This run uses the IHP SG13G2 PDK with a modified .lib file. The gates' delay, capacitance and power values were changed, so the results differ from those of the original IHP SG13G2. The other PDK files (.lef, .gds, wire RC) are unchanged.

File: config.mk
export PLATFORM = ihp-sg13g2
export DESIGN_NAME = count_wrap_monitor_flat
export DESIGN_NICKNAME = d
export VERILOG_FILES = /design/src/rtl/count_wrap_monitor_pkg.sv /design/src/rtl/count_wrap_monitor_if.sv /design/src/rtl/count_evt_fifo.sv /design/src/rtl/count_wrap_monitor.sv /design/src/flat_wrapper.sv
export SDC_FILE = /design/constraint.sdc
export NUM_CORES = 1
export LEC_CHECK = 0
export BUFFER_PORTS_ARGS = -buffer_cell sg13g2_buf_1
export CAP_MARGIN = 10
export CELL_PAD_IN_SITES_DETAIL_PLACEMENT = 1
export CELL_PAD_IN_SITES_GLOBAL_PLACEMENT = 1
export CORE_MARGIN = 25
export CORE_UTILIZATION = 35
export DETAILED_ROUTE_END_ITERATION = 16
export LIB_FILES = /design/modified/sg13g2_stdcell_typ_1p20V_25C.lib
export PLACE_DENSITY_LB_ADDON = 0.1
export SETUP_SLACK_MARGIN = 0.4
export SKIP_LAST_GASP = 1
export SLEW_MARGIN = 20
export SYNTH_ARGS = -nofsm -noshare
export SYNTH_HDL_FRONTEND = slang
export SYNTH_SLANG_ARGS = --single-unit
export TNS_END_PERCENT = 5
File: constraint.sdc
create_clock -name clk -period 1.8 [get_ports clk]
set_input_delay 0.18 -clock clk [delete_from_list [all_inputs] [get_ports clk]]
set_output_delay 0.18 -clock clk [all_outputs]
set_load 0.05 [all_outputs]
File: src/rtl/count_wrap_monitor_pkg.sv
// Shared encodings and widths for the count wrap monitor and its event FIFO.
package count_mon_pkg;

    localparam int COUNT_W = 4;

    typedef enum logic {
        EVT_WRAP = 1'b0,
        EVT_ERR  = 1'b1
    } evt_type_e;

    // Event record layout: {type, epoch, count}.
    function automatic int rec_w(input int epoch_w);
        return epoch_w + COUNT_W + 1;
    endfunction

endpackage

File: src/rtl/count_wrap_monitor_if.sv
// Valid/ready event stream carrying {type, epoch, count} records out of the monitor.
interface count_wrap_monitor_if
    import count_mon_pkg::*;
#(
    parameter int EPOCH_W = 8
) ();

    logic                        evt_valid;
    logic                        evt_ready;
    logic [rec_w(EPOCH_W)-1:0]   evt_data;

    modport master (output evt_valid, output evt_data, input  evt_ready);
    modport slave  (input  evt_valid, input  evt_data, output evt_ready);

endinterface

File: src/rtl/count_evt_fifo.sv
// Small synchronous FIFO with valid/ready read side; a push while full is accepted only with a same-cycle pop.
module count_evt_fifo #(
    parameter int WIDTH = 13,
    parameter int DEPTH = 4
) (
    input  logic                     clk,
    input  logic                     rst,
    input  logic                     push,
    input  logic [WIDTH-1:0]         push_data,
    output logic                     full,
    output logic [$clog2(DEPTH):0]   level,
    output logic                     rd_valid,
    input  logic                     rd_ready,
    output logic [WIDTH-1:0]         rd_data
);

    localparam int AW = $clog2(DEPTH);

    logic [WIDTH-1:0] mem [DEPTH];
    logic [AW-1:0]    wr_ptr;
    logic [AW-1:0]    rd_ptr;
    logic             pop;
    logic             wr;

    assign rd_valid = (level != '0);
    assign full     = (level == (AW+1)'(DEPTH));
    assign pop      = rd_valid && rd_ready;
    assign wr       = push && (!full || pop);
    assign rd_data  = rd_valid ? mem[rd_ptr] : '0;

    // NOTE: sequential state uses non-blocking assignments so every register samples pre-edge values.
    always_ff @(posedge clk or posedge rst) begin
        if (rst) begin
            wr_ptr <= '0;
            rd_ptr <= '0;
            level  <= '0;
        end else begin
            if (wr)  wr_ptr <= wr_ptr + 1'b1;
            if (pop) rd_ptr <= rd_ptr + 1'b1;
            case ({wr, pop})
                2'b10:   level <= level + 1'b1;
                2'b01:   level <= level - 1'b1;
                default: level <= level;
            endcase
        end
    end

    // NOTE: storage is not reset; rd_data is gated by rd_valid so stale entries never reach the output.
    always_ff @(posedge clk) begin
        if (wr) mem[wr_ptr] <= push_data;
    end

endmodule

File: src/rtl/count_wrap_monitor.sv
// Watches a 4-bit down counter, counts 0->15 wraps into an epoch and queues wrap/error records.
module count_wrap_monitor
    import count_mon_pkg::*;
#(
    parameter int EPOCH_W    = 8,
    parameter int FIFO_DEPTH = 4
) (
    input  logic                            clk,
    input  logic                            rst,
    input  logic                            en,
    input  logic [COUNT_W-1:0]              count,
    input  logic                            clr_flags,
    output logic                            wrap_pulse,
    output logic                            err_pulse,
    output logic [EPOCH_W-1:0]              epoch,
    output logic                            epoch_ovf,
    output logic                            drop_flag,
    output logic [$clog2(FIFO_DEPTH):0]     fifo_level,
    count_wrap_monitor_if.master            evt
);

    localparam int REC_W = rec_w(EPOCH_W);

    logic [COUNT_W-1:0] prev_cnt;
    logic [COUNT_W-1:0] expected;
    logic               prev_vld;
    logic               check_en;
    logic               is_wrap;
    logic               is_err;
    logic               push;
    logic               pop;
    logic               full;
    logic               drop_set;
    logic               ovf_set;
    logic [EPOCH_W-1:0] epoch_next;
    evt_type_e          evt_type;
    logic [REC_W-1:0]   rec;

    // A down counter steps to prev-1; 0->15 is that same legal step and marks a wrap.
    assign expected   = prev_cnt - 1'b1;
    assign check_en   = en && prev_vld;
    assign is_err     = check_en && (count != expected);
    assign is_wrap    = check_en && (prev_cnt == '0) && (count == '1);
    assign epoch_next = is_wrap ? epoch + 1'b1 : epoch;
    assign evt_type   = is_err ? EVT_ERR : EVT_WRAP;
    assign rec        = {evt_type, epoch_next, count};
    assign push       = is_wrap || is_err;
    assign pop        = evt.evt_valid && evt.evt_ready;
    assign drop_set   = push && full && !pop;
    assign ovf_set    = is_wrap && (epoch == '1);

    always_ff @(posedge clk or posedge rst) begin
        if (rst) begin
            prev_cnt   <= '0;
            prev_vld   <= 1'b0;
            epoch      <= '0;
            epoch_ovf  <= 1'b0;
            drop_flag  <= 1'b0;
            wrap_pulse <= 1'b0;
            err_pulse  <= 1'b0;
        end else begin
            if (en) prev_cnt <= count;
            prev_vld   <= en;
            epoch      <= epoch_next;
            wrap_pulse <= is_wrap;
            err_pulse  <= is_err;
            // Setting outranks a simultaneous clear so no event is ever lost from the flags.
            if (ovf_set)        epoch_ovf <= 1'b1;
            else if (clr_flags) epoch_ovf <= 1'b0;
            if (drop_set)       drop_flag <= 1'b1;
            else if (clr_flags) drop_flag <= 1'b0;
        end
    end

    count_evt_fifo #(
        .WIDTH (REC_W),
        .DEPTH (FIFO_DEPTH)
    ) u_fifo (
        .clk       (clk),
        .rst       (rst),
        .push      (push),
        .push_data (rec),
        .full      (full),
        .level     (fifo_level),
        .rd_valid  (evt.evt_valid),
        .rd_ready  (evt.evt_ready),
        .rd_data   (evt.evt_data)
    );

endmodule

File: src/flat_wrapper.sv
// flat-port wrapper written by rule: the top's interface ports become plain ports
module count_wrap_monitor_flat import count_mon_pkg::*;
#(
    parameter int EPOCH_W    = 8,
    parameter int FIFO_DEPTH = 4
)
  (clk, rst, en, count, clr_flags, wrap_pulse, err_pulse, epoch, epoch_ovf, drop_flag, fifo_level, evt_evt_valid, evt_evt_data, evt_evt_ready);
  count_wrap_monitor_if #(.EPOCH_W(EPOCH_W)) evt_i ();
  input  logic clk;
  input  logic rst;
  input  logic en;
  input  logic [COUNT_W-1:0] count;
  input  logic clr_flags;
  output logic wrap_pulse;
  output logic err_pulse;
  output logic [EPOCH_W-1:0] epoch;
  output logic epoch_ovf;
  output logic drop_flag;
  output logic [$clog2(FIFO_DEPTH):0] fifo_level;
  output wire logic [$bits(evt_i.evt_valid)-1:0] evt_evt_valid;
  output wire logic [$bits(evt_i.evt_data)-1:0] evt_evt_data;
  input wire logic [$bits(evt_i.evt_ready)-1:0] evt_evt_ready;
  assign evt_evt_valid = evt_i.evt_valid;
  assign evt_evt_data = evt_i.evt_data;
  assign evt_i.evt_ready = evt_evt_ready;
  count_wrap_monitor #(.EPOCH_W(EPOCH_W), .FIFO_DEPTH(FIFO_DEPTH)) u_core (.clk(clk), .rst(rst), .en(en), .count(count), .clr_flags(clr_flags), .wrap_pulse(wrap_pulse), .err_pulse(err_pulse), .epoch(epoch), .epoch_ovf(epoch_ovf), .drop_flag(drop_flag), .fifo_level(fifo_level), .evt(evt_i));
endmodule
File: ihp-sg13g2_excerpts/config.mk
# Excerpt of ihp-sg13g2/config.mk
# A value set with ?= is a default, which the design's own settings replace.
export DONT_USE_CELLS += \
sg13g2_lgcp_1 \
sg13g2_sighold \
sg13g2_slgcp_1 \
sg13g2_dfrbp_2
export CORE_MARGIN ?= 17.5
export PLACE_DENSITY ?= 0.65
export MIN_ROUTING_LAYER    ?= Metal2
export MAX_ROUTING_LAYER    ?= Metal5
File: ihp-sg13g2_excerpts/tech.lef
# Excerpt of ihp-sg13g2/lef/sg13g2_tech.lef
LAYER Metal1
  TYPE ROUTING ;
  DIRECTION HORIZONTAL ;
  PITCH 0.42 ;
  WIDTH 0.16 ;
END Metal1
LAYER Metal2
  TYPE ROUTING ;
  DIRECTION VERTICAL ;
  PITCH 0.48 ;
  WIDTH 0.20 ;
END Metal2
LAYER Metal3
  TYPE ROUTING ;
  DIRECTION HORIZONTAL ;
  PITCH 0.42 ;
  WIDTH 0.20 ;
END Metal3
LAYER Metal4
  TYPE ROUTING ;
  DIRECTION VERTICAL ;
  PITCH 0.48 ;
  WIDTH 0.20 ;
END Metal4
LAYER Metal5
  TYPE ROUTING ;
  DIRECTION HORIZONTAL ;
  PITCH 0.42 ;
  WIDTH 0.20 ;
END Metal5
# Excerpt of ihp-sg13g2/lef/sg13g2_stdcell.lef
SITE CoreSite
  CLASS CORE ;
  SIZE 0.48 BY 3.78 ;
END CoreSite
File: ihp-sg13g2_excerpts/setRC.tcl
# Excerpt of ihp-sg13g2/setRC.tcl
# Resistance in kohm and capacitance in pF, per um of wire. Final timing uses extracted values instead.
set_layer_rc -layer Metal2 -resistance 2.53519E-03 -capacitance 1.69121E-04
set_layer_rc -layer Metal3 -resistance 1.54329E-03 -capacitance 1.82832E-04
set_layer_rc -layer Metal4 -resistance 6.31424E-04 -capacitance 1.66454E-04
set_layer_rc -layer Metal5 -resistance 6.84051E-04 -capacitance 8.57431E-05
set_wire_rc -signal -resistance 2.07259E-03 -capacitance 1.73072E-04
set_wire_rc -clock -resistance 2.48603E-03 -capacitance 1.44812E-04
File: ihp-sg13g2_excerpts/modified/cells.lib
/* modified .lib: these are not the original PDK's values */
/* Excerpt of the modified library that the flow read. Cells: for some kinds of gate, the type with
   the most instances after synthesis of run 1. It also covers part of the worst setup path after
   layout of run 1. Some of that path's arcs have their delay table, with only the index points near
   the path's slews and loads. Where several tables fit an arc's edges, the slowest sets its delay;
   tables that set no delay on this path are left out. The other tables are samples, cut to their
   first index points. Everything else is left out. */
/* /design/modified/sg13g2_stdcell_typ_1p20V_25C.lib (modified) */
library (sg13g2_stdcell_typ_1p20V_25C) {
  delay_model : table_lookup;
  capacitive_load_unit (1,pf);
  leakage_power_unit : "1pW";
  time_unit : "1ns";
  voltage_unit : "1V";
  nom_voltage : 1.2;
  power_lut_template (POWER_7x7ds1) {
    variable_1 : input_transition_time;
    variable_2 : total_output_net_capacitance;
  }
  lu_table_template (TIMING_DELAY_7x7ds1) {
    variable_1 : input_net_transition;
    variable_2 : total_output_net_capacitance;
  }
  power_lut_template (passive_POWER_7x1ds1) {
    variable_1 : input_transition_time;
  }
  cell (sg13g2_a21o_1) {
    area : 12.7008;
    pin (X) {
      direction : "output";
      function : "((A1*A2)+B1)";
      timing () {
        related_pin : "A2";
        timing_sense : positive_unate;
        timing_type : combinational;
        when : "!B1";
        cell_rise (TIMING_DELAY_7x7ds1) {
          index_1 ("0.0186, 0.0966");
          index_2 ("0.001, 0.0234");
          values ( \
            "0.0626713, 0.114906", \
            "0.0872541, 0.139802" \
          );
        }
      }
    }
    pin (A1) {
      direction : "input";
      capacitance : 0.00266323;
    }
    pin (A2) {
      direction : "input";
      capacitance : 0.00275119;
    }
    pin (B1) {
      direction : "input";
      capacitance : 0.002579;
    }
  }
  cell (sg13g2_a21oi_1) {
    area : 9.072;
    cell_leakage_power : 83.5682;
    pin (Y) {
      direction : "output";
      function : "!((A1*A2)+B1)";
    }
    pin (A1) {
      direction : "input";
      capacitance : 0.00295364;
    }
    pin (A2) {
      direction : "input";
      capacitance : 0.0029885;
    }
    pin (B1) {
      direction : "input";
      capacitance : 0.00282072;
    }
  }
  cell (sg13g2_and3_1) {
    area : 12.7008;
    cell_leakage_power : 64.5313;
    pin (X) {
      direction : "output";
      function : "(A*B*C)";
    }
    pin (A) {
      direction : "input";
      capacitance : 0.00263715;
    }
    pin (B) {
      direction : "input";
      capacitance : 0.00261499;
    }
    pin (C) {
      direction : "input";
      capacitance : 0.00262338;
    }
  }
  cell (sg13g2_and4_1) {
    area : 14.5152;
    pin (X) {
      direction : "output";
      function : "(A*B*C*D)";
      timing () {
        related_pin : "A";
        timing_sense : positive_unate;
        timing_type : combinational;
        cell_rise (TIMING_DELAY_7x7ds1) {
          index_1 ("0.0966, 0.174");
          index_2 ("0.001, 0.0234");
          values ( \
            "0.191334, 0.302459", \
            "0.224005, 0.33635" \
          );
        }
      }
      timing () {
        related_pin : "B";
        timing_sense : positive_unate;
        timing_type : combinational;
        cell_rise (TIMING_DELAY_7x7ds1) {
          index_1 ("0.0186, 0.0966, 0.174");
          index_2 ("0.001, 0.0234");
          values ( \
            "0.169685, 0.28036", \
            "0.208871, 0.319925", \
            "0.240145, 0.353142" \
          );
        }
      }
    }
    pin (A) {
      direction : "input";
      capacitance : 0.00246456;
    }
    pin (B) {
      direction : "input";
      capacitance : 0.00259562;
    }
    pin (C) {
      direction : "input";
      capacitance : 0.00259084;
    }
    pin (D) {
      direction : "input";
      capacitance : 0.00259912;
    }
  }
  cell (sg13g2_buf_1) {
    area : 7.2576;
    cell_leakage_power : 87.1504;
    pin (X) {
      direction : "output";
      function : "A";
      timing () {
        related_pin : "A";
        timing_sense : positive_unate;
        timing_type : combinational;
        cell_rise (TIMING_DELAY_7x7ds1) {
          index_1 ("0.0186, 0.0966");
          index_2 ("0.001, 0.0234");
          values ( \
            "0.0437368, 0.101477", \
            "0.0730174, 0.131321" \
          );
        }
      }
    }
    pin (A) {
      direction : "input";
      capacitance : 0.00203705;
    }
  }
  cell (sg13g2_dfrbpq_1) {
    area : 48.9888;
    cell_leakage_power : 204.206;
    pin (Q) {
      direction : "output";
      function : "IQ";
    }
    pin (CLK) {
      direction : "input";
      capacitance : 0.00340671;
      internal_power () {
        rise_power (passive_POWER_7x1ds1) {
          index_1 ("0.0186, 0.0966, 0.174");
          values ( \
            "0.0101631, 0.00980766, 0.00983195" \
          );
        }
      }
    }
    pin (D) {
      direction : "input";
      capacitance : 0.00174613;
    }
    pin (RESET_B) {
      direction : "input";
      capacitance : 0.00625659;
    }
    ff (IQ,IQN) {
      clear : "RESET_B'";
      clocked_on : "CLK";
      next_state : "D";
    }
  }
  cell (sg13g2_dfrbpq_2) {
    area : 50.8032;
    pin (Q) {
      direction : "output";
      function : "IQ";
      timing () {
        related_pin : "CLK";
        timing_sense : non_unate;
        timing_type : rising_edge;
        cell_fall (TIMING_DELAY_7x7ds1) {
          index_1 ("0.0186, 0.0966, 0.174");
          index_2 ("0.001, 0.0468, 0.078");
          values ( \
            "0.145113, 0.199377, 0.229878", \
            "0.177805, 0.232006, 0.262541", \
            "0.199829, 0.254026, 0.284564" \
          );
        }
      }
    }
    pin (CLK) {
      direction : "input";
      capacitance : 0.00341824;
    }
    pin (D) {
      direction : "input";
      capacitance : 0.00175063;
    }
    pin (RESET_B) {
      direction : "input";
      capacitance : 0.00631079;
    }
    ff (IQ,IQN) {
      clear : "RESET_B'";
      clocked_on : "CLK";
      next_state : "D";
    }
  }
  cell (sg13g2_inv_1) {
    area : 5.4432;
    cell_leakage_power : 45.9923;
    pin (Y) {
      direction : "output";
      function : "!(A)";
      timing () {
        related_pin : "A";
        timing_sense : negative_unate;
        timing_type : combinational;
        cell_rise (TIMING_DELAY_7x7ds1) {
          index_1 ("0.0186, 0.0966");
          index_2 ("0.001, 0.0234, 0.039");
          values ( \
            "0.0156292, 0.0645216, 0.0973841", \
            "0.0302734, 0.096808, 0.13098" \
          );
        }
      }
    }
    pin (A) {
      direction : "input";
      capacitance : 0.00344094;
    }
  }
  cell (sg13g2_mux2_1) {
    area : 18.144;
    cell_leakage_power : 118.243;
    pin (X) {
      direction : "output";
      function : "(!S*A0)+(S*A1)";
      timing () {
        related_pin : "A0";
        timing_sense : positive_unate;
        timing_type : combinational;
        cell_rise (TIMING_DELAY_7x7ds1) {
          index_1 ("0.0186, 0.0966");
          index_2 ("0.001, 0.0234");
          values ( \
            "0.06221, 0.117818", \
            "0.0901744, 0.146045" \
          );
        }
      }
      internal_power () {
        related_pin : "S";
        rise_power (POWER_7x7ds1) {
          index_1 ("0.0186, 0.0966");
          index_2 ("0.001, 0.0234, 0.039");
          values ( \
            "0.00989368, 0.0103085, 0.0103385", \
            "0.00979412, 0.0101879, 0.0102516" \
          );
        }
      }
    }
    pin (A0) {
      direction : "input";
      capacitance : 0.00314202;
    }
    pin (A1) {
      direction : "input";
      capacitance : 0.00325961;
    }
    pin (S) {
      direction : "input";
      capacitance : 0.00570685;
    }
  }
  cell (sg13g2_nand2_1) {
    area : 7.2576;
    cell_leakage_power : 47.1224;
    pin (Y) {
      direction : "output";
      function : "!(A*B)";
      timing () {
        related_pin : "A";
        timing_sense : negative_unate;
        timing_type : combinational;
        cell_rise (TIMING_DELAY_7x7ds1) {
          index_1 ("0.0186, 0.0966, 0.174");
          index_2 ("0.001, 0.0234, 0.039");
          values ( \
            "0.0261257, 0.0998893, 0.14961", \
            "0.0502614, 0.14894, 0.200435", \
            "0.0623062, 0.187804, 0.245449" \
          );
        }
      }
    }
    pin (A) {
      direction : "input";
      capacitance : 0.00305909;
    }
    pin (B) {
      direction : "input";
      capacitance : 0.00315681;
    }
  }
  cell (sg13g2_nor2_2) {
    area : 10.8864;
    pin (Y) {
      direction : "output";
      function : "!(A+B)";
      timing () {
        related_pin : "A";
        timing_sense : negative_unate;
        timing_type : combinational;
        cell_rise (TIMING_DELAY_7x7ds1) {
          index_1 ("0.0186, 0.0966");
          index_2 ("0.001, 0.0234");
          values ( \
            "0.0531827, 0.143374", \
            "0.0846829, 0.184812" \
          );
        }
      }
    }
    pin (A) {
      direction : "input";
      capacitance : 0.00551315;
    }
    pin (B) {
      direction : "input";
      capacitance : 0.0053241;
    }
  }
  cell (sg13g2_nor2b_1) {
    area : 9.072;
    cell_leakage_power : 62.5238;
    pin (Y) {
      direction : "output";
      function : "!(A+!B_N)";
      internal_power () {
        related_pin : "B_N";
        rise_power (POWER_7x7ds1) {
          index_1 ("0.0186, 0.0966");
          index_2 ("0.001, 0.0234");
          values ( \
            "0.00423486, 0.0043972", \
            "0.00413817, 0.00434596" \
          );
        }
      }
    }
    pin (A) {
      direction : "input";
      capacitance : 0.00277731;
    }
    pin (B_N) {
      direction : "input";
      capacitance : 0.00215263;
    }
  }
  cell (sg13g2_o21ai_1) {
    area : 9.072;
    cell_leakage_power : 96.2464;
    pin (Y) {
      direction : "output";
      function : "!((A1+A2)*B1)";
      timing () {
        related_pin : "A1";
        timing_sense : negative_unate;
        timing_type : combinational;
        cell_rise (TIMING_DELAY_7x7ds1) {
          index_1 ("0.0186, 0.0966, 0.174");
          index_2 ("0.001, 0.0234");
          values ( \
            "0.0855571, 0.286243", \
            "0.122046, 0.327721", \
            "0.145772, 0.363219" \
          );
        }
      }
    }
    pin (A1) {
      direction : "input";
      capacitance : 0.00354013;
    }
    pin (A2) {
      direction : "input";
      capacitance : 0.00350763;
    }
    pin (B1) {
      direction : "input";
      capacitance : 0.00337011;
    }
  }
  cell (sg13g2_or3_1) {
    area : 12.7008;
    cell_leakage_power : 57.3038;
    pin (X) {
      direction : "output";
      function : "(A+B+C)";
      timing () {
        related_pin : "A";
        timing_sense : positive_unate;
        timing_type : combinational;
        cell_rise (TIMING_DELAY_7x7ds1) {
          index_1 ("0.0186, 0.0966, 0.174");
          index_2 ("0.001, 0.0234, 0.039");
          values ( \
            "0.0742399, 0.152027, 0.202293", \
            "0.121258, 0.199499, 0.249719", \
            "0.153225, 0.232721, 0.282898" \
          );
        }
      }
    }
    pin (A) {
      direction : "input";
      capacitance : 0.00293148;
    }
    pin (B) {
      direction : "input";
      capacitance : 0.00285622;
    }
    pin (C) {
      direction : "input";
      capacitance : 0.00271548;
    }
  }
  cell (sg13g2_tiehi) {
    area : 7.2576;
    cell_leakage_power : 37.743;
    pin (L_HI) {
      direction : "output";
      function : "1";
    }
  }
  cell (sg13g2_xnor2_1) {
    area : 14.5152;
    cell_leakage_power : 103.227;
    pin (Y) {
      direction : "output";
      function : "!(A^B)";
      timing () {
        related_pin : "A";
        timing_sense : non_unate;
        timing_type : combinational;
        cell_rise (TIMING_DELAY_7x7ds1) {
          index_1 ("0.0186, 0.0966, 0.174");
          index_2 ("0.001, 0.0234");
          values ( \
            "0.0549401, 0.188279", \
            "0.0827572, 0.220769", \
            "0.100038, 0.248831" \
          );
        }
      }
    }
    pin (A) {
      direction : "input";
      capacitance : 0.00590288;
    }
    pin (B) {
      direction : "input";
      capacitance : 0.00534273;
    }
  }
}
The following results are with the modified .lib, not the original.
; ---- Yosys cells after proc, flatten, opt, wreduce, memory -nomap -nowiden
; Memory sizes are Yosys's and may differ from the RTL's.
; Cells that the tools add are included.
; Widths: inputs -> output; s select.
[totals]
ramBits = 52
reg_bits = 24
elab_cells = 50
n_memories = 1
[classes]
add_sub_neg = 6
reduce_logical = 18
eq_ne = 6
n_mux = 9
[mem_list]
columns = memory, depth, word_bits, read_ports, rd_clocked_by_memory_dff, wr, line
row1 = u_core.u_fifo.mem, 4, 13, 1, 0, 1, count_evt_fifo.sv:19  ; logic [WIDTH-1:0] mem [DEPTH];
[ops]
columns = operator, count
row1 = $mux 13, 1
row2 = $logic_and 1x1->1, 9
row3 = $add 8x1->8 const B, 1
row4 = $eq 8x8->1 const B, 1
row5 = $mux 8, 1
row6 = $mux 1, 6
row7 = $pmux 3 s2, 1
row8 = $reduce_bool 2->1, 3
row9 = $add 2x1->2 const B, 2
row10 = $eq 4x4->1 const B, 1
row11 = $logic_not 4->1, 1
row12 = $ne 4x4->1, 1
row13 = $sub 4x1->4 const B, 1
row14 = $add 3x1->3 const B, 1
row15 = $eq 3x3->1 const B, 1
row16 = $reduce_bool 3->1, 1
row17 = $sub 3x1->3 const B, 1
row18 = $eq 2x1->1 const B, 1
row19 = $eq 2x2->1 const B, 1
row20 = $logic_not 1->1, 2
row21 = $logic_or 1x1->1, 2

; ---- Longest topological paths before layout
; Gate-level depths: netlist of run 1.
[depth]
word_depth = 7
depth_mapped = 10
depth_no_buf = 7

; ---- Hierarchy
; Synthesis of run 1 repeated with hierarchy kept, for this count alone.
[unflattened]
hier_cells = 271
area_unflattened_um2 = 6640.7
[by_module_without_submodules]
columns = module, area_each_um2, n_inst, seq_area_each_um2, cells_per_inst
row1 = count_evt_fifo, 5162.0, 1, 2890.3, 193
row2 = count_wrap_monitor, 1478.7, 1, 832.8, 78

; ---- Least setup slack after synthesis of run 1
; No wires, ideal clock.
[synth_timing]
path_type = register to register
start = register u_core.prev_cnt[0]
end = memory u_core.u_fifo.mem[3][11]
path_stages_with_launch = 9
t_arrival_ps = 1483
slack_ps = 216
required_ps = 1699
path_buffers = 1
cell_sequence = dfrbpq_1 -> nor2_2 -> and3_1 -> and4_1 -> buf_4 -> and4_1 -> and3_1 -> xor2_1 -> mux2_1
[synth_lines]
columns = element, line
row1 = from (decl), count_wrap_monitor.sv:24  ; logic [COUNT_W-1:0] prev_cnt;
row2 = from (signal assigned), count_wrap_monitor.sv:62  ; if (en) prev_cnt <= count;
row3 = $logic_not 4->1, count_wrap_monitor.sv:43  ; assign is_wrap = check_en && (prev_cnt == '0) && (count == '1);
row4 = $logic_and 1x1->1 (2 in series), count_wrap_monitor.sv:43
row5 = net u_core.is_wrap, count_wrap_monitor.sv:28  ; logic is_wrap;
row6 = $mux 8, count_wrap_monitor.sv:44  ; assign epoch_next = is_wrap ? epoch + 1'b1 : epoch;
row7 = net u_core.epoch_next[7], count_wrap_monitor.sv:35  ; logic [EPOCH_W-1:0] epoch_next;
row8 = to (decl), count_evt_fifo.sv:19
; The timed path passes the listed nets, and every way through them passes these cells.

; ---- Worst setup path after layout of run 1
[layout_timing]
start = register u_core.prev_cnt[0]
end = register u_core.epoch_ovf
[layout_via]
elab_chain_cells = 5
[layout_rtl]
columns = element, line
row1 = $logic_not 4->1 (*), count_wrap_monitor.sv:43
row2 = $logic_and 1x1->1 (*) (2 in series), count_wrap_monitor.sv:43
row3 = $logic_and 1x1->1 (*), count_wrap_monitor.sv:50  ; assign ovf_set = is_wrap && (epoch == '1);
row4 = $mux 1 or $reduce_bool 2->1 (tied branches), -
row5 = to (signal assigned), count_wrap_monitor.sv:57  ; epoch_ovf <= 1'b0;
row6 = to (signal assigned), count_wrap_monitor.sv:68  ; if (ovf_set) epoch_ovf <= 1'b1;
row7 = to (signal assigned), count_wrap_monitor.sv:69  ; else if (clr_flags) epoch_ovf <= 1'b0;
row8 = to (decl), count_wrap_monitor.sv:16  ; output logic epoch_ovf,
; Mark *: on every way between the ends. The rest lies on a longest branch, timed or not.
; A chain may end at the register's enable or synchronous reset.

; ---- The excerpt's cells in the synthesized netlist of run 1
[synth_cells_by_type]
columns = cell, count, total_area_um2
row1 = dfrbpq_1, 76, 3723.1
row2 = mux2_1, 52, 943.5
row3 = nor2b_1, 18, 163.3
row4 = nand2_1, 18, 130.6
row5 = buf_1, 12, 87.1
row6 = inv_1, 11, 59.9
row7 = xnor2_1, 9, 130.6
row8 = o21ai_1, 8, 72.6
row9 = a21oi_1, 6, 54.4
row10 = a21o_1, 3, 38.1
row11 = and3_1, 3, 38.1
row12 = and4_1, 2, 29.0
row13 = or3_1, 2, 25.4
row14 = nor2_2, 1, 10.9
row15 = tiehi, 1, 7.3
row16 = other types (15), 50, 907.1
row17 = total, 272, 6421.0

; ---- Slew, load and delay along the final worst setup path of run 1
; Loads are pin plus wire capacitance. Wire resistance can move a delay away from a plain table lookup.
[layout_path_start]
path_type = register to register
launch_clock_arrival_ns = 0.2751
[layout_arcs]
columns = cell, pins, edges, input_wire_delay_ns, input_transition_ns, load_pF, arc_delay_ns, out_arrival_ns
row1 = dfrbpq_2, CLK->Q, rise->fall, 0.0000, 0.0314, 0.0121, 0.1636, 0.4387
row2 = nor2_2, A->Y, fall->rise, 0.0001, 0.0278, 0.0092, 0.0904, 0.5292
row3 = and3_1, B->X, rise->rise, 0.0000, 0.0742, 0.0092, 0.1979, 0.7272
row4 = and4_1, B->X, rise->rise, 0.0001, 0.0723, 0.0132, 0.2569, 0.9842
row5 = and4_1, A->X, rise->rise, 0.0003, 0.1022, 0.0076, 0.2262, 1.2107
row6 = and3_1, A->X, rise->rise, 0.0001, 0.0731, 0.0105, 0.1918, 1.4027
row7 = buf_1, A->X, rise->rise, 0.0001, 0.0790, 0.0051, 0.0771, 1.4799
row8 = buf_1, A->X, rise->rise, 0.0000, 0.0284, 0.0036, 0.0540, 1.5339
row9 = buf_1, A->X, rise->rise, 0.0000, 0.0217, 0.0026, 0.0489, 1.5829
row10 = buf_1, A->X, rise->rise, 0.0000, 0.0182, 0.0057, 0.0556, 1.6385
row11 = a21o_1, A2->X, rise->rise, 0.0000, 0.0283, 0.0053, 0.0758, 1.7143
[layout_capture]
t_arrival_ns = 1.7144
required_ns = 1.9726
slack_ns = 0.2582

The following results are with the modified .lib, not the original.
==> summary.md, run 1 <==
| Metric | Value |
|---|---|
| Status | finished with violations |
| Failing checks | max-fanout violations |
| PwrDens | 679 nW/um2 |
| Post-route insts no fill | 429 |
| Leading post-synthesis cells by cell area | dfrbpq_1, mux2_1, mux4_1 |
| # setup viols final | 0 |
| Clk sinks | 76 |
| RR Endpoint | u_core.epoch_ovf |
| Top post-synthesis cells by count | dfrbpq_1, mux2_1, nand2_1, nor2b_1, mux4_1 |
| Area leader, netlist | dfrbpq_1 |
| H-Tree Depth | 4 |
| Final Critical Period | 1540 ps |
| Fmax | approximately 0.65 GHz |
| Core area | 17800 um2 |
| Biggest cell delay along the critical path | about 260 ps |
| Place WS | a little over 70 ps |
| Die ar. | 34400 um2 |
| Worst skew pair latency | 280 ps |
| WL Metal2 | 6990 um |
| MaxCap Viol Count | 0 |
| Period utilisation layout | 0.857 |
| Synth Warn # | 1 |
| R2r worst-path depth | 10 |
| Initial antenna violation count | 0 |
| Layout area overhead | 22.3% |
| Multi-input gate area | 2480 um2 |
| Initial Utilization | 0.360 |
| Most common cell in the synthesized netlist | dfrbpq_1 |
| WL/cell | 29.0 um |
| GP Congestion | 0.492 |
| Synth top area share | 0.580 |
| Crit start category | flip-flop |
| Drt initial violations | 89 |
| Clk buf depth | 2 |
| Max VDD drop | roughly 0.010 V |
| Worst path slowest cell | and4_1 |
| Hold Crit Start | clr_flags |
| #FFs+latches synth | 76 |
| Drt via density | 5.57 |
| Setup TNS Final | 0 ps |
| Routed WL | ~12000 um |
| Total grt overflow | 0 |
| IO Port Bufs | 37 |
| First-pass GRT wire length | 19500 um |
| Hold Crit Class | primary input to flip-flop |
| Design Power | 5.33 mW |
| Slew @ Worst Pin | 260 ps |
| Wire length on Metal3 | 5380 um |
| Hold Buf Count CTS | 0 |
| Final slew viol count | 0 |
| Setup crit start | u_core.prev_cnt[0] |
| HPWL after detailed placement | just over 9000 um |
| Post-synth top flop | dfrbpq_1 |
| # placed instances | 373 |
| Clock Pin Slew Worst Setup and Hold Paths | 30 ps |
| Netlist cell types | 30 |
| CTS Buf Count | 17 |
| Post-Syn Instances | 272 |
| Wire length on Metal4 | roughly 80 um |
| Register Area | 3730 um2 |
| Critical R2R Launch | u_core.prev_cnt[0] |
| FP Rows | 35 |
| Clock Skews | just over 5 ps |
| Residual DRC | 0 |
| RSZ-0062 raised after global routing | yes |
| Fill cells | 1171 |
| Most used cell, CP | buf_1 |
| Leakage | 401 nW |
| Final worst setup slack | 258 ps |
| Syn avg cell area | approximately 24 um2 |
| Tap Cells | 0 |
| Crit Path Class | flip-flop to flip-flop |
| Largest net degree at the start of global routing | 17 |
| Total GRT Usage | 0.0522 |
| Sequential-to-total area share from yosys stat | 0.580 |
| Max-fanout violation count | 1 |
| Nets | 425 |
| Hold Path Depth | 4 |
| Detail Route Antenna Nets | 0 |
| Die Wd | 185 um |
| Register-to-register setup slack | 260 ps |
| Critical-path cell list | nor2_2 -> and3_1 -> and4_1 -> and4_1 -> and3_1 -> buf_1 -> buf_1 -> buf_1 -> buf_1 -> a21o_1 |
| Root buf cell | buf_4 |
| Worst-path fanout max | 2 |
| Final hold violation count | 0 |
| CP endpoint kind | flip-flop |
| Endpoint, Worst Hold | u_core.drop_flag |
| Antenna Diode Count | 0 |
| Height of the die | between 150 and 200 um |
| CTS tree | built |
| Vias in the first global route | 2697 |
| Crit path required time | 1970 ps |
| First-pass iteration count of the detailed router | 4 |
| Post-Syn Area | 6420 um2 |
| Share of cells above drive strength 1 | 0.0862 |
| Max-slew headroom | 0.896 |
| Worst EP arrival | 1710 ps |
| I/O Pins | 38 |
| Via Count | 2388 |
[worst max-delay path by stage]
stage / to / slack (ps)
6_report: u_core.epoch_ovf / 260
2_1_floorplan: u_core.u_fifo.mem[3][11] / 240
3_3_place_gp: u_core.u_fifo.mem[2][11] / 120
3_5_place_dp: u_core.u_fifo.mem[3][11] / 70
5_1_grt: u_core.u_fifo.mem[3][11] / 140
4_1_cts: u_core.u_fifo.mem[0][8] / 290
[metrics by stage]
stage	util	hold WS, ps	instance area [um2]
floorplan	-	208	6800
CTS	0.439	88.5	7840
detailed placement	0.401	250	7150
global placement	0.401	248	7150
global route	0.440	95.4	7850
finish	0.440	103	7850
[kinds of logic (layout without fill, tap and decap cells)]
family | count (synthesis) | after routing | share of synthesized area
other | 1 | 52 | 0.00113
DFF | 76 | 76 | 0.580
muxes | 65 | 65 | 0.224
and+or+nand+nor | 65 | 65 | 0.0927
buffers and inverters | 29 | 135 | 0.0353
AOI/OAI and AO/OA | 22 | 22 | 0.0353
xor gates and xnor gates | 14 | 14 | 0.0316
[power breakdown]
part	internal, mW	switching, mW	total, mW
sequential	2.51	0.185	2.69
clock	0.754	0.503	1.26
combinational	0.714	0.669	1.38
[metal layers]
layer,vias up,GRT usage,part of all wire
Metal1,1287,-,-
Metal2,1083,0.131,0.56
Metal3,18,0.0832,0.43
Metal4,0,0,0.0064
Metal5,-,0,0
[final cells by class]
class                      count  share of cell area
multi-input combinational    166               0.316
clock inverter                 4             0.00277
sequential                    76               0.475
timing repair buffer          92              0.0910
clock buffer                  28              0.0601
tie                           52              0.0481
inverter                      11             0.00762
[timing repair]
| action | CTS | global route |
|---|---|---|
| resized for setup | 8 | 0 |
| endpoints found under the setup margin | 70 | 79 |
| pin swaps | 9 | 2 |
| setup buffers | 22 | 2 |
[worst max-delay path: cells and delay by family (launching register included)]
family | cells | cell delay (ps)
AND/OR/NAND/NOR | 5 | 970
buffers and inverters | 4 | 240
flip-flops | 1 | 160
AO/OA/AOI/OAI | 1 | 80
[sequential cells by signal (all words and copies together) (netlist names)]
name	cells
u_core.u_fifo.mem	52
u_core.epoch	8
u_core.prev_cnt	4
u_core.u_fifo.level	3
u_core.u_fifo.rd_ptr	2
u_core.u_fifo.wr_ptr	2
u_core.drop_flag	1
u_core.epoch_ovf	1
u_core.err_pulse	1
u_core.prev_vld	1
u_core.wrap_pulse	1
[cell usage in the layout, fill, tap and decap left out, drive strengths merged, types with 4 or more instances in the layout]
| cell type | instances |
|---|---|
| a21oi | 6 |
| buf | 120 |
| dfrbpq | 76 |
| inv | 15 |
| mux2 | 52 |
| mux4 | 13 |
| nand2 | 18 |
| nand3 | 4 |
| nand4 | 5 |
| nor2 | 6 |
| nor2b | 18 |
| o21ai | 8 |
| tiehi | 52 |
| xnor2 | 9 |
| xor2 | 5 |
Power figures use the tool's default switching activity.
==> run 2: changes to the inputs <==
--- a/config.mk
+++ b/config.mk
@@ -5,12 +5,12 @@
 export SDC_FILE = /design/constraint.sdc
 export NUM_CORES = 1
 export LEC_CHECK = 0
-export BUFFER_PORTS_ARGS = -buffer_cell sg13g2_buf_1
+export BUFFER_PORTS_ARGS = -buffer_cell sg13g2_buf_2
 export CAP_MARGIN = 10
 export CELL_PAD_IN_SITES_DETAIL_PLACEMENT = 1
 export CELL_PAD_IN_SITES_GLOBAL_PLACEMENT = 1
 export CORE_MARGIN = 25
-export CORE_UTILIZATION = 35
+export CORE_UTILIZATION = 49
 export DETAILED_ROUTE_END_ITERATION = 16
 export LIB_FILES = /design/modified/sg13g2_stdcell_typ_1p20V_25C.lib
 export PLACE_DENSITY_LB_ADDON = 0.1
The following results are with the modified .lib, not the original.
==> run 2 against run 1 <==
Against the previous run:
- the run still ends with max-fanout violations unresolved
- die area fell by 21%
- largest cell class unchanged
- cell count fell by 3.3%
- critical path type unchanged
- global-route usage rose by 0.95 points
- non-clock buffer count fell by 14
- sequential cell count did not move
- sequential share of layout area rose by 0.29 points
- via count fell by 1.0%
- register-to-register slack got worse by 40 ps
- utilization rose by 19 points
==> summary.md, run 2 (synthesis gave the netlist of run 1 again) <==
| Metric | Value |
|---|---|
| Status | finished with violations |
| Failing checks | max-fanout violations |
| Drt via density | 5.70 (+2.3%) |
| Worst-path fanout max | 5 (+3) |
| Post-route insts no fill | 415 (-3.3%) |
| Layout area overhead | 21.6% |
| Die ar. | 27100 um2 (-21%) |
| Max-fanout violation count | 1 (unchanged) |
| Clk buf depth | 2 (unchanged) |
| CTS tree | built |
| Wire length on Metal3 | 5190 um (-3.5%) |
| HPWL after detailed placement | 8450 um (-9.1%) |
| IO Port Bufs | 37 (unchanged) |
| CP endpoint kind | flip-flop |
| Worst skew pair latency | 280 ps (about the same) |
| Wire length on Metal4 | 181 um (+130%) |
| Critical-path cell list | nor2_2 -> and3_1 -> and4_1 -> and4_1 -> and3_1 -> xor2_1 -> buf_2 -> mux2_1 |
| Die Wd | 164 um (-11%) |
| MaxCap Viol Count | 0 (unchanged) |
| Final Critical Period | 1580 ps (+41.2 ps) |
| Initial antenna violation count | 0 (unchanged) |
| Most common cell after layout, fill and taps aside | dfrbpq_1 |
| Worst EP arrival | 1760 ps (+50 ps) |
| Fmax | 0.632 GHz (-2.6%) |
| Vias in the first global route | 2595 (-3.8%) |
| PwrDens | 680 nW/um2 (+0.23%) |
| RSZ-0062 raised after global routing | yes |
| Total GRT Usage | 0.0617 (+0.00951) |
| Initial Utilization | 0.515 (+0.155) |
| Largest registers | u_core.u_fifo.mem x52, u_core.epoch x8, u_core.prev_cnt x4 |
| Residual DRC | 0 (unchanged) |
| Via Count | 2364 (-1.0%) |
| First-pass GRT wire length | 17900 um (-7.9%) |
| Max VDD drop | 0.00690 V (-32%) |
| Clock Pin Slew Worst Setup and Hold Paths | 30 ps (about the same) |
| WP buf/inv | 1 (-3) |
| Crit path required time | 1980 ps (about the same) |
| Routed WL | 11700 um (-6.5%) |
| Slew @ Worst Pin | 367 ps (+107 ps) |
| Fill cells | 753 (-36%) |
| Hold Buf Count CTS | 0 (unchanged) |
| Max-slew headroom | 0.854 (-0.0427) |
| Detail Route Antenna Nets | 0 (unchanged) |
| Register-to-register setup slack | 220 ps (-40 ps) |
| Clk sinks | 76 (unchanged) |
| Drt initial violations | 127 (+43%) |
| Antenna Diode Count | 0 (unchanged) |
| Core area | 12500 um2 (-30%) |
| I/O Pins | 38 (unchanged) |
| Largest net degree at the start of global routing | 17 (unchanged) |
| Worst path slowest cell | and4_1 |
| # setup viols final | 0 (unchanged) |
| Final slew viol count | 0 (unchanged) |
| Leakage | 184 nW (-54%) |
| Crit Path Class | flip-flop to flip-flop |
| Setup TNS Final | 0 ps (unchanged) |
| Clock Skews | 3.78 ps (-1.32 ps) |
| First-pass iteration count of the detailed router | 4 (unchanged) |
| Root buf cell | buf_4 |
| CTS Buf Count | 17 (unchanged) |
| Final hold violation count | 0 (unchanged) |
| GP Congestion | 0.518 (+5.2%) |
| Crit-path leading delay family | simple AND/OR/NAND/NOR gates |
| Biggest cell delay along the critical path | 260 ps (about the same) |
| Number of flip-flops in the largest register | 52 (unchanged) |
| Nets | 411 (-3.3%) |
| Design Power | 5.31 mW (-0.37%) |
| Total grt overflow | 0 (unchanged) |
| FP Rows | 29 (-17%) |
| Period utilisation layout | 0.879 (+0.0229) |
| Most frequent cells in the layout | dfrbpq_1, mux2_1, buf_2, tiehi, buf_1 |
| WL Metal2 | 6270 um (-10%) |
| Hold Crit Class | primary input to flip-flop |
| WL/cell | 28.1 um (-3.3%) |
| Height of the die | 164 um (-11%) |
| Final Util | 0.626 (+0.186) |
| # placed instances | 364 (-2.4%) |
| Reg with most FFs | u_core.u_fifo.mem |
| Share of cells above drive strength 1 | 0.190 (+0.104) |
| Tap Cells | 0 (unchanged) |
| Crit start category | flip-flop |
| H-Tree Depth | 4 (unchanged) |
-- run 2: changes by cell type in the layout (fill, tap and decap cells not counted), sizes merged --
cell  previous run  this run
buf            120       106
-- run 2: repair_timing --
action,CTS,global route
setup buffers,11,8
resized for setup,4,4
gates cloned,0,0
endpoints found under the setup margin,62,78
pin swaps,9,7
-- run 2: per-stage QoR --
step / setup WS, ps / instance area (um2) / hold slack, ps
finish: 217 / 7810 / 39.8
global route: 84.5 / 7810 / 14.8
CTS: 233 / 7730 / 33.3
detailed placement: 56.1 / 7140 / 253
global placement: 147 / 7140 / 248
floorplan: 237 / 6800 / 208
-- run 2: area by class of cell --
type	count	area, um2	share of cell area
clock inverter	4	21.8	0.00279
sequential	76	3730	0.478
timing repair buffer	78	668	0.0855
clock buffer	28	472	0.0604
inverter	11	59.9	0.00767
tie	52	377	0.0483
multi-input combinational	166	2480	0.318
-- run 2: final timing paths --
check                                        start                       end  cells after the start
max in group asynchronous                      rst           u_core.epoch[4]                      4
worst min-delay path                            en           u_core.prev_vld                      1
worst max register to register  u_core.prev_cnt[0]  u_core.u_fifo.mem[0][11]                      8
worst min register to register    u_core.drop_flag          u_core.drop_flag                      2
min in group asynchronous                      rst           u_core.epoch[7]                      2
worst max-delay path            u_core.prev_cnt[0]  u_core.u_fifo.mem[0][11]                      8
-- run 2: power by group --
part	total (mW)	switching, mW	internal (mW)
Sequential	2.71	0.202	2.51
Combinational	1.35	0.632	0.723
Clock	1.25	0.494	0.755
Total	5.31	1.33	3.98
-- run 2: routing by layer --
layer   global-route usage  part of all wire
Metal4                   0             0.016
Metal3              0.0956              0.45
Metal2               0.158              0.54
Metal5                   0                 0
==> run 3: changes to the inputs <==
--- a/config.mk
+++ b/config.mk
@@ -9,7 +9,7 @@
 export CAP_MARGIN = 10
 export CELL_PAD_IN_SITES_DETAIL_PLACEMENT = 1
 export CELL_PAD_IN_SITES_GLOBAL_PLACEMENT = 1
-export CORE_MARGIN = 25
+export CORE_MARGIN = 22
 export CORE_UTILIZATION = 49
 export DETAILED_ROUTE_END_ITERATION = 16
 export LIB_FILES = /design/modified/sg13g2_stdcell_typ_1p20V_25C.lib
The following results are with the modified .lib, not the original.
==> run 3 against run 2 <==
Against the previous run:
- the run still ends with max-fanout violations unresolved
- total power grew 0.46%
- utilization shrank 1.5 points
- wire length grew 0.88%
- non-clock buffer count grew 15
- combinational power is essentially flat
- cell count grew 3.6%
- first-iteration DRC count shrank 46%
- sequential share of layout area shrank 0.66 points
- worst hold slack gained 4.4 ps
- clock skew is essentially flat
- clock power is essentially flat
==> summary.md, run 3 (synthesis gave the netlist of run 1 again) <==
| Metric | Value |
|---|---|
| Status | finished with violations |
| Failing checks | max-fanout violations |
| Leakage | 201 nW (+9.0%) |
| CTS tree | built |
| Clk pwr share | 0.237 (+0.002) |
| Clk sinks | 76 (unchanged) |
| WL Metal2 | 6920 um (+10%) |
| First-pass iteration count of the detailed router | 4 (unchanged) |
| Via Count | 2376 (+0.51%) |
| CTS Buf Count | 17 (unchanged) |
| H-Tree Depth | 4 (unchanged) |
| I/O Pins | 38 (unchanged) |
| Clock Skews | 4.17 ps (+0.388 ps) |
| GP Congestion | 0.502 (-3.1%) |
| Cell internal pwr | 3.99 mW (+0.24%) |
| Max-fanout violation count | 1 (unchanged) |
| Routed WL | 11800 um (+0.88%) |
| Largest net degree at the start of global routing | 17 (unchanged) |
| First-pass GRT wire length | 18000 um (+0.32%) |
| Final Critical Period | 1610 ps (+23.8 ps) |
| Detail Route Antenna Nets | 0 (unchanged) |
| Most used cell, CP | and4_1 |
| Comb power frac | 0.258 (+0.003) |
| Max-slew headroom | 0.881 (+0.0279) |
| Fmax | 0.622 GHz (-1.5%) |
| Biggest cell delay along the critical path | 260 ps (about the same) |
| Die Wd | 158 um (-3.6%) |
| Die ar. | 25100 um2 (-7.2%) |
| Height of the die | 158 um (-3.6%) |
| Final hold violation count | 0 (unchanged) |
| CP endpoint kind | flip-flop |
| Sw Pwr | 1.34 mW (+1.1%) |
| Vias in the first global route | 2581 (-0.54%) |
| Core area | 13000 um2 (+3.9%) |
| Root buf cell | buf_4 |
| Critical-path cell list | nor2_2 -> and3_1 -> and4_1 -> and4_1 -> buf_1 -> nand2_1 -> xnor2_1 -> buf_2 -> mux2_1 |
| HPWL after detailed placement | 8500 um (+0.64%) |
| WP buf/inv | 2 (+1) |
| Worst skew pair latency | 280 ps (about the same) |
| Net Sw Frac | 0.252 (+0.00166) |
| Total grt overflow | 0 (unchanged) |
| Period utilisation layout | 0.893 (+0.0132) |
| Crit path required time | 1980 ps (about the same) |
| RSZ-0062 raised after global routing | yes |
| Worst-path fanout max | 4 (-1) |
| FP Rows | 30 (+3.4%) |
| Crit-path leading delay family | simple AND/OR/NAND/NOR gates |
| WL/cell | 27.3 um (-2.6%) |
| Hold Buf Count CTS | 0 (unchanged) |
| Drt initial violations | 68 (-46%) |
| Hold Crit Class | primary input to flip-flop |
| PwrDens | 674 nW/um2 (-0.92%) |
| Clock Pin Slew Worst Setup and Hold Paths | 30 ps (about the same) |
| Total GRT Usage | 0.0642 (+0.00248) |
| IO Port Bufs | 37 (unchanged) |
| Number of flip-flops in the largest register | 52 (unchanged) |
| Layout area overhead | 23.3% |
| Fill cells | 785 (+4.2%) |
| Residual DRC | 0 (unchanged) |
| Final slew viol count | 0 (unchanged) |
| Drt via density | 5.53 (-3.0%) |
| MaxCap Viol Count | 0 (unchanged) |
| Slew @ Worst Pin | 297 ps (-69.9 ps) |
| Most frequent cells in the layout | dfrbpq_1, buf_1, mux2_1, tiehi, buf_2 |
| Antenna Diode Count | 0 (unchanged) |
| Most common cell after layout, fill and taps aside | dfrbpq_1 |
| Worst EP arrival | 1790 ps (+30 ps) |
| # setup viols final | 0 (unchanged) |
| Design Power | 5.34 mW (+0.46%) |
| Crit start category | flip-flop |
| Worst path slowest cell | and4_1 |
| Wire length on Metal3 | 4800 um (-7.5%) |
| Share of cells above drive strength 1 | 0.174 (-0.0159) |
| Reg with most FFs | u_core.u_fifo.mem |
| Seq pwr share | 0.506 (-0.004) |
| Tap Cells | 0 (unchanged) |
| Largest registers | u_core.u_fifo.mem x52, u_core.epoch x8, u_core.prev_cnt x4 |
| Initial Utilization | 0.496 (-0.0193) |
| Clk buf depth | 2 (unchanged) |
| Setup TNS Final | 0 ps (unchanged) |
| Max VDD drop | 0.0154 V (+120%) |
| Wire length on Metal4 | 31 um (-83%) |
| Initial antenna violation count | 0 (unchanged) |
| Nets | 426 (+3.6%) |
| Crit Path Class | flip-flop to flip-flop |
## run 3: final cells by class
type                    count  area [um2]  area share
tie cells                  52         377      0.0477
flip-flops and latches     76        3730       0.471
clock inverters             4        21.8     0.00275
clock buffers              28         472      0.0596
multi-input cells         166        2470       0.313
repair buffers             93         780      0.0986
inverters                  11        59.9     0.00757
## run 3: what timing repair did
action / in CTS / in global routing
setup buffers: 18 / 11
pin swaps: 9 / 12
cloned: 0 / 0
resized for setup: 4 / 6
setup endpoints to repair: 61 / 78
## run 3: routing by layer
metal,global-route usage,part of all wire
Metal5,0,0
Metal4,0,0.0026
Metal3,0.0947,0.41
Metal2,0.172,0.59
## run 3: final timing paths
| path | start | to | slack (ps) | depth (start not counted) |
|---|---|---|---|---|
| setup / recovery | u_core.prev_cnt[1] | u_core.u_fifo.mem[0][10] | 190 | 9 |
| hold / removal | en | u_core.prev_vld | 40 | 1 |
| setup reg to reg | u_core.prev_cnt[1] | u_core.u_fifo.mem[0][10] | 190 | 9 |
| hold reg to reg | u_core.drop_flag | u_core.drop_flag | 260 | 2 |
| max in group asynchronous | rst | u_core.prev_vld | 1280 | 3 |
| min in group asynchronous | rst | u_core.epoch_ovf | 210 | 2 |
## run 3: metrics by stage
stage / area, um2 / setup WS, ps / std cells / hold WS (ps) / utilization
floorplan: 6800 / 237 / 323 / 208 / -
global placement: 7170 / 95.5 / 369 / 248 / 0.553
detailed placement: 7170 / 30.6 / 369 / 256 / 0.553
CTS: 7800 / 252 / 419 / 35.3 / 0.602
global route: 7910 / 97.1 / 430 / 30.4 / 0.611
finish: 7910 / 193 / 430 / 44.2 / 0.611
## run 3: power by group through the flow
stage          Combinational, mW  Sequential [mW]  Clock (mW)
2_1_floorplan               1.10             2.65           0
3_3_place_gp                1.35             2.71           0
3_5_place_dp                1.36             2.72           0
4_1_cts                     1.38             2.70        1.28
5_1_grt                     1.47             2.72        1.34
6_report                    1.38             2.70        1.26
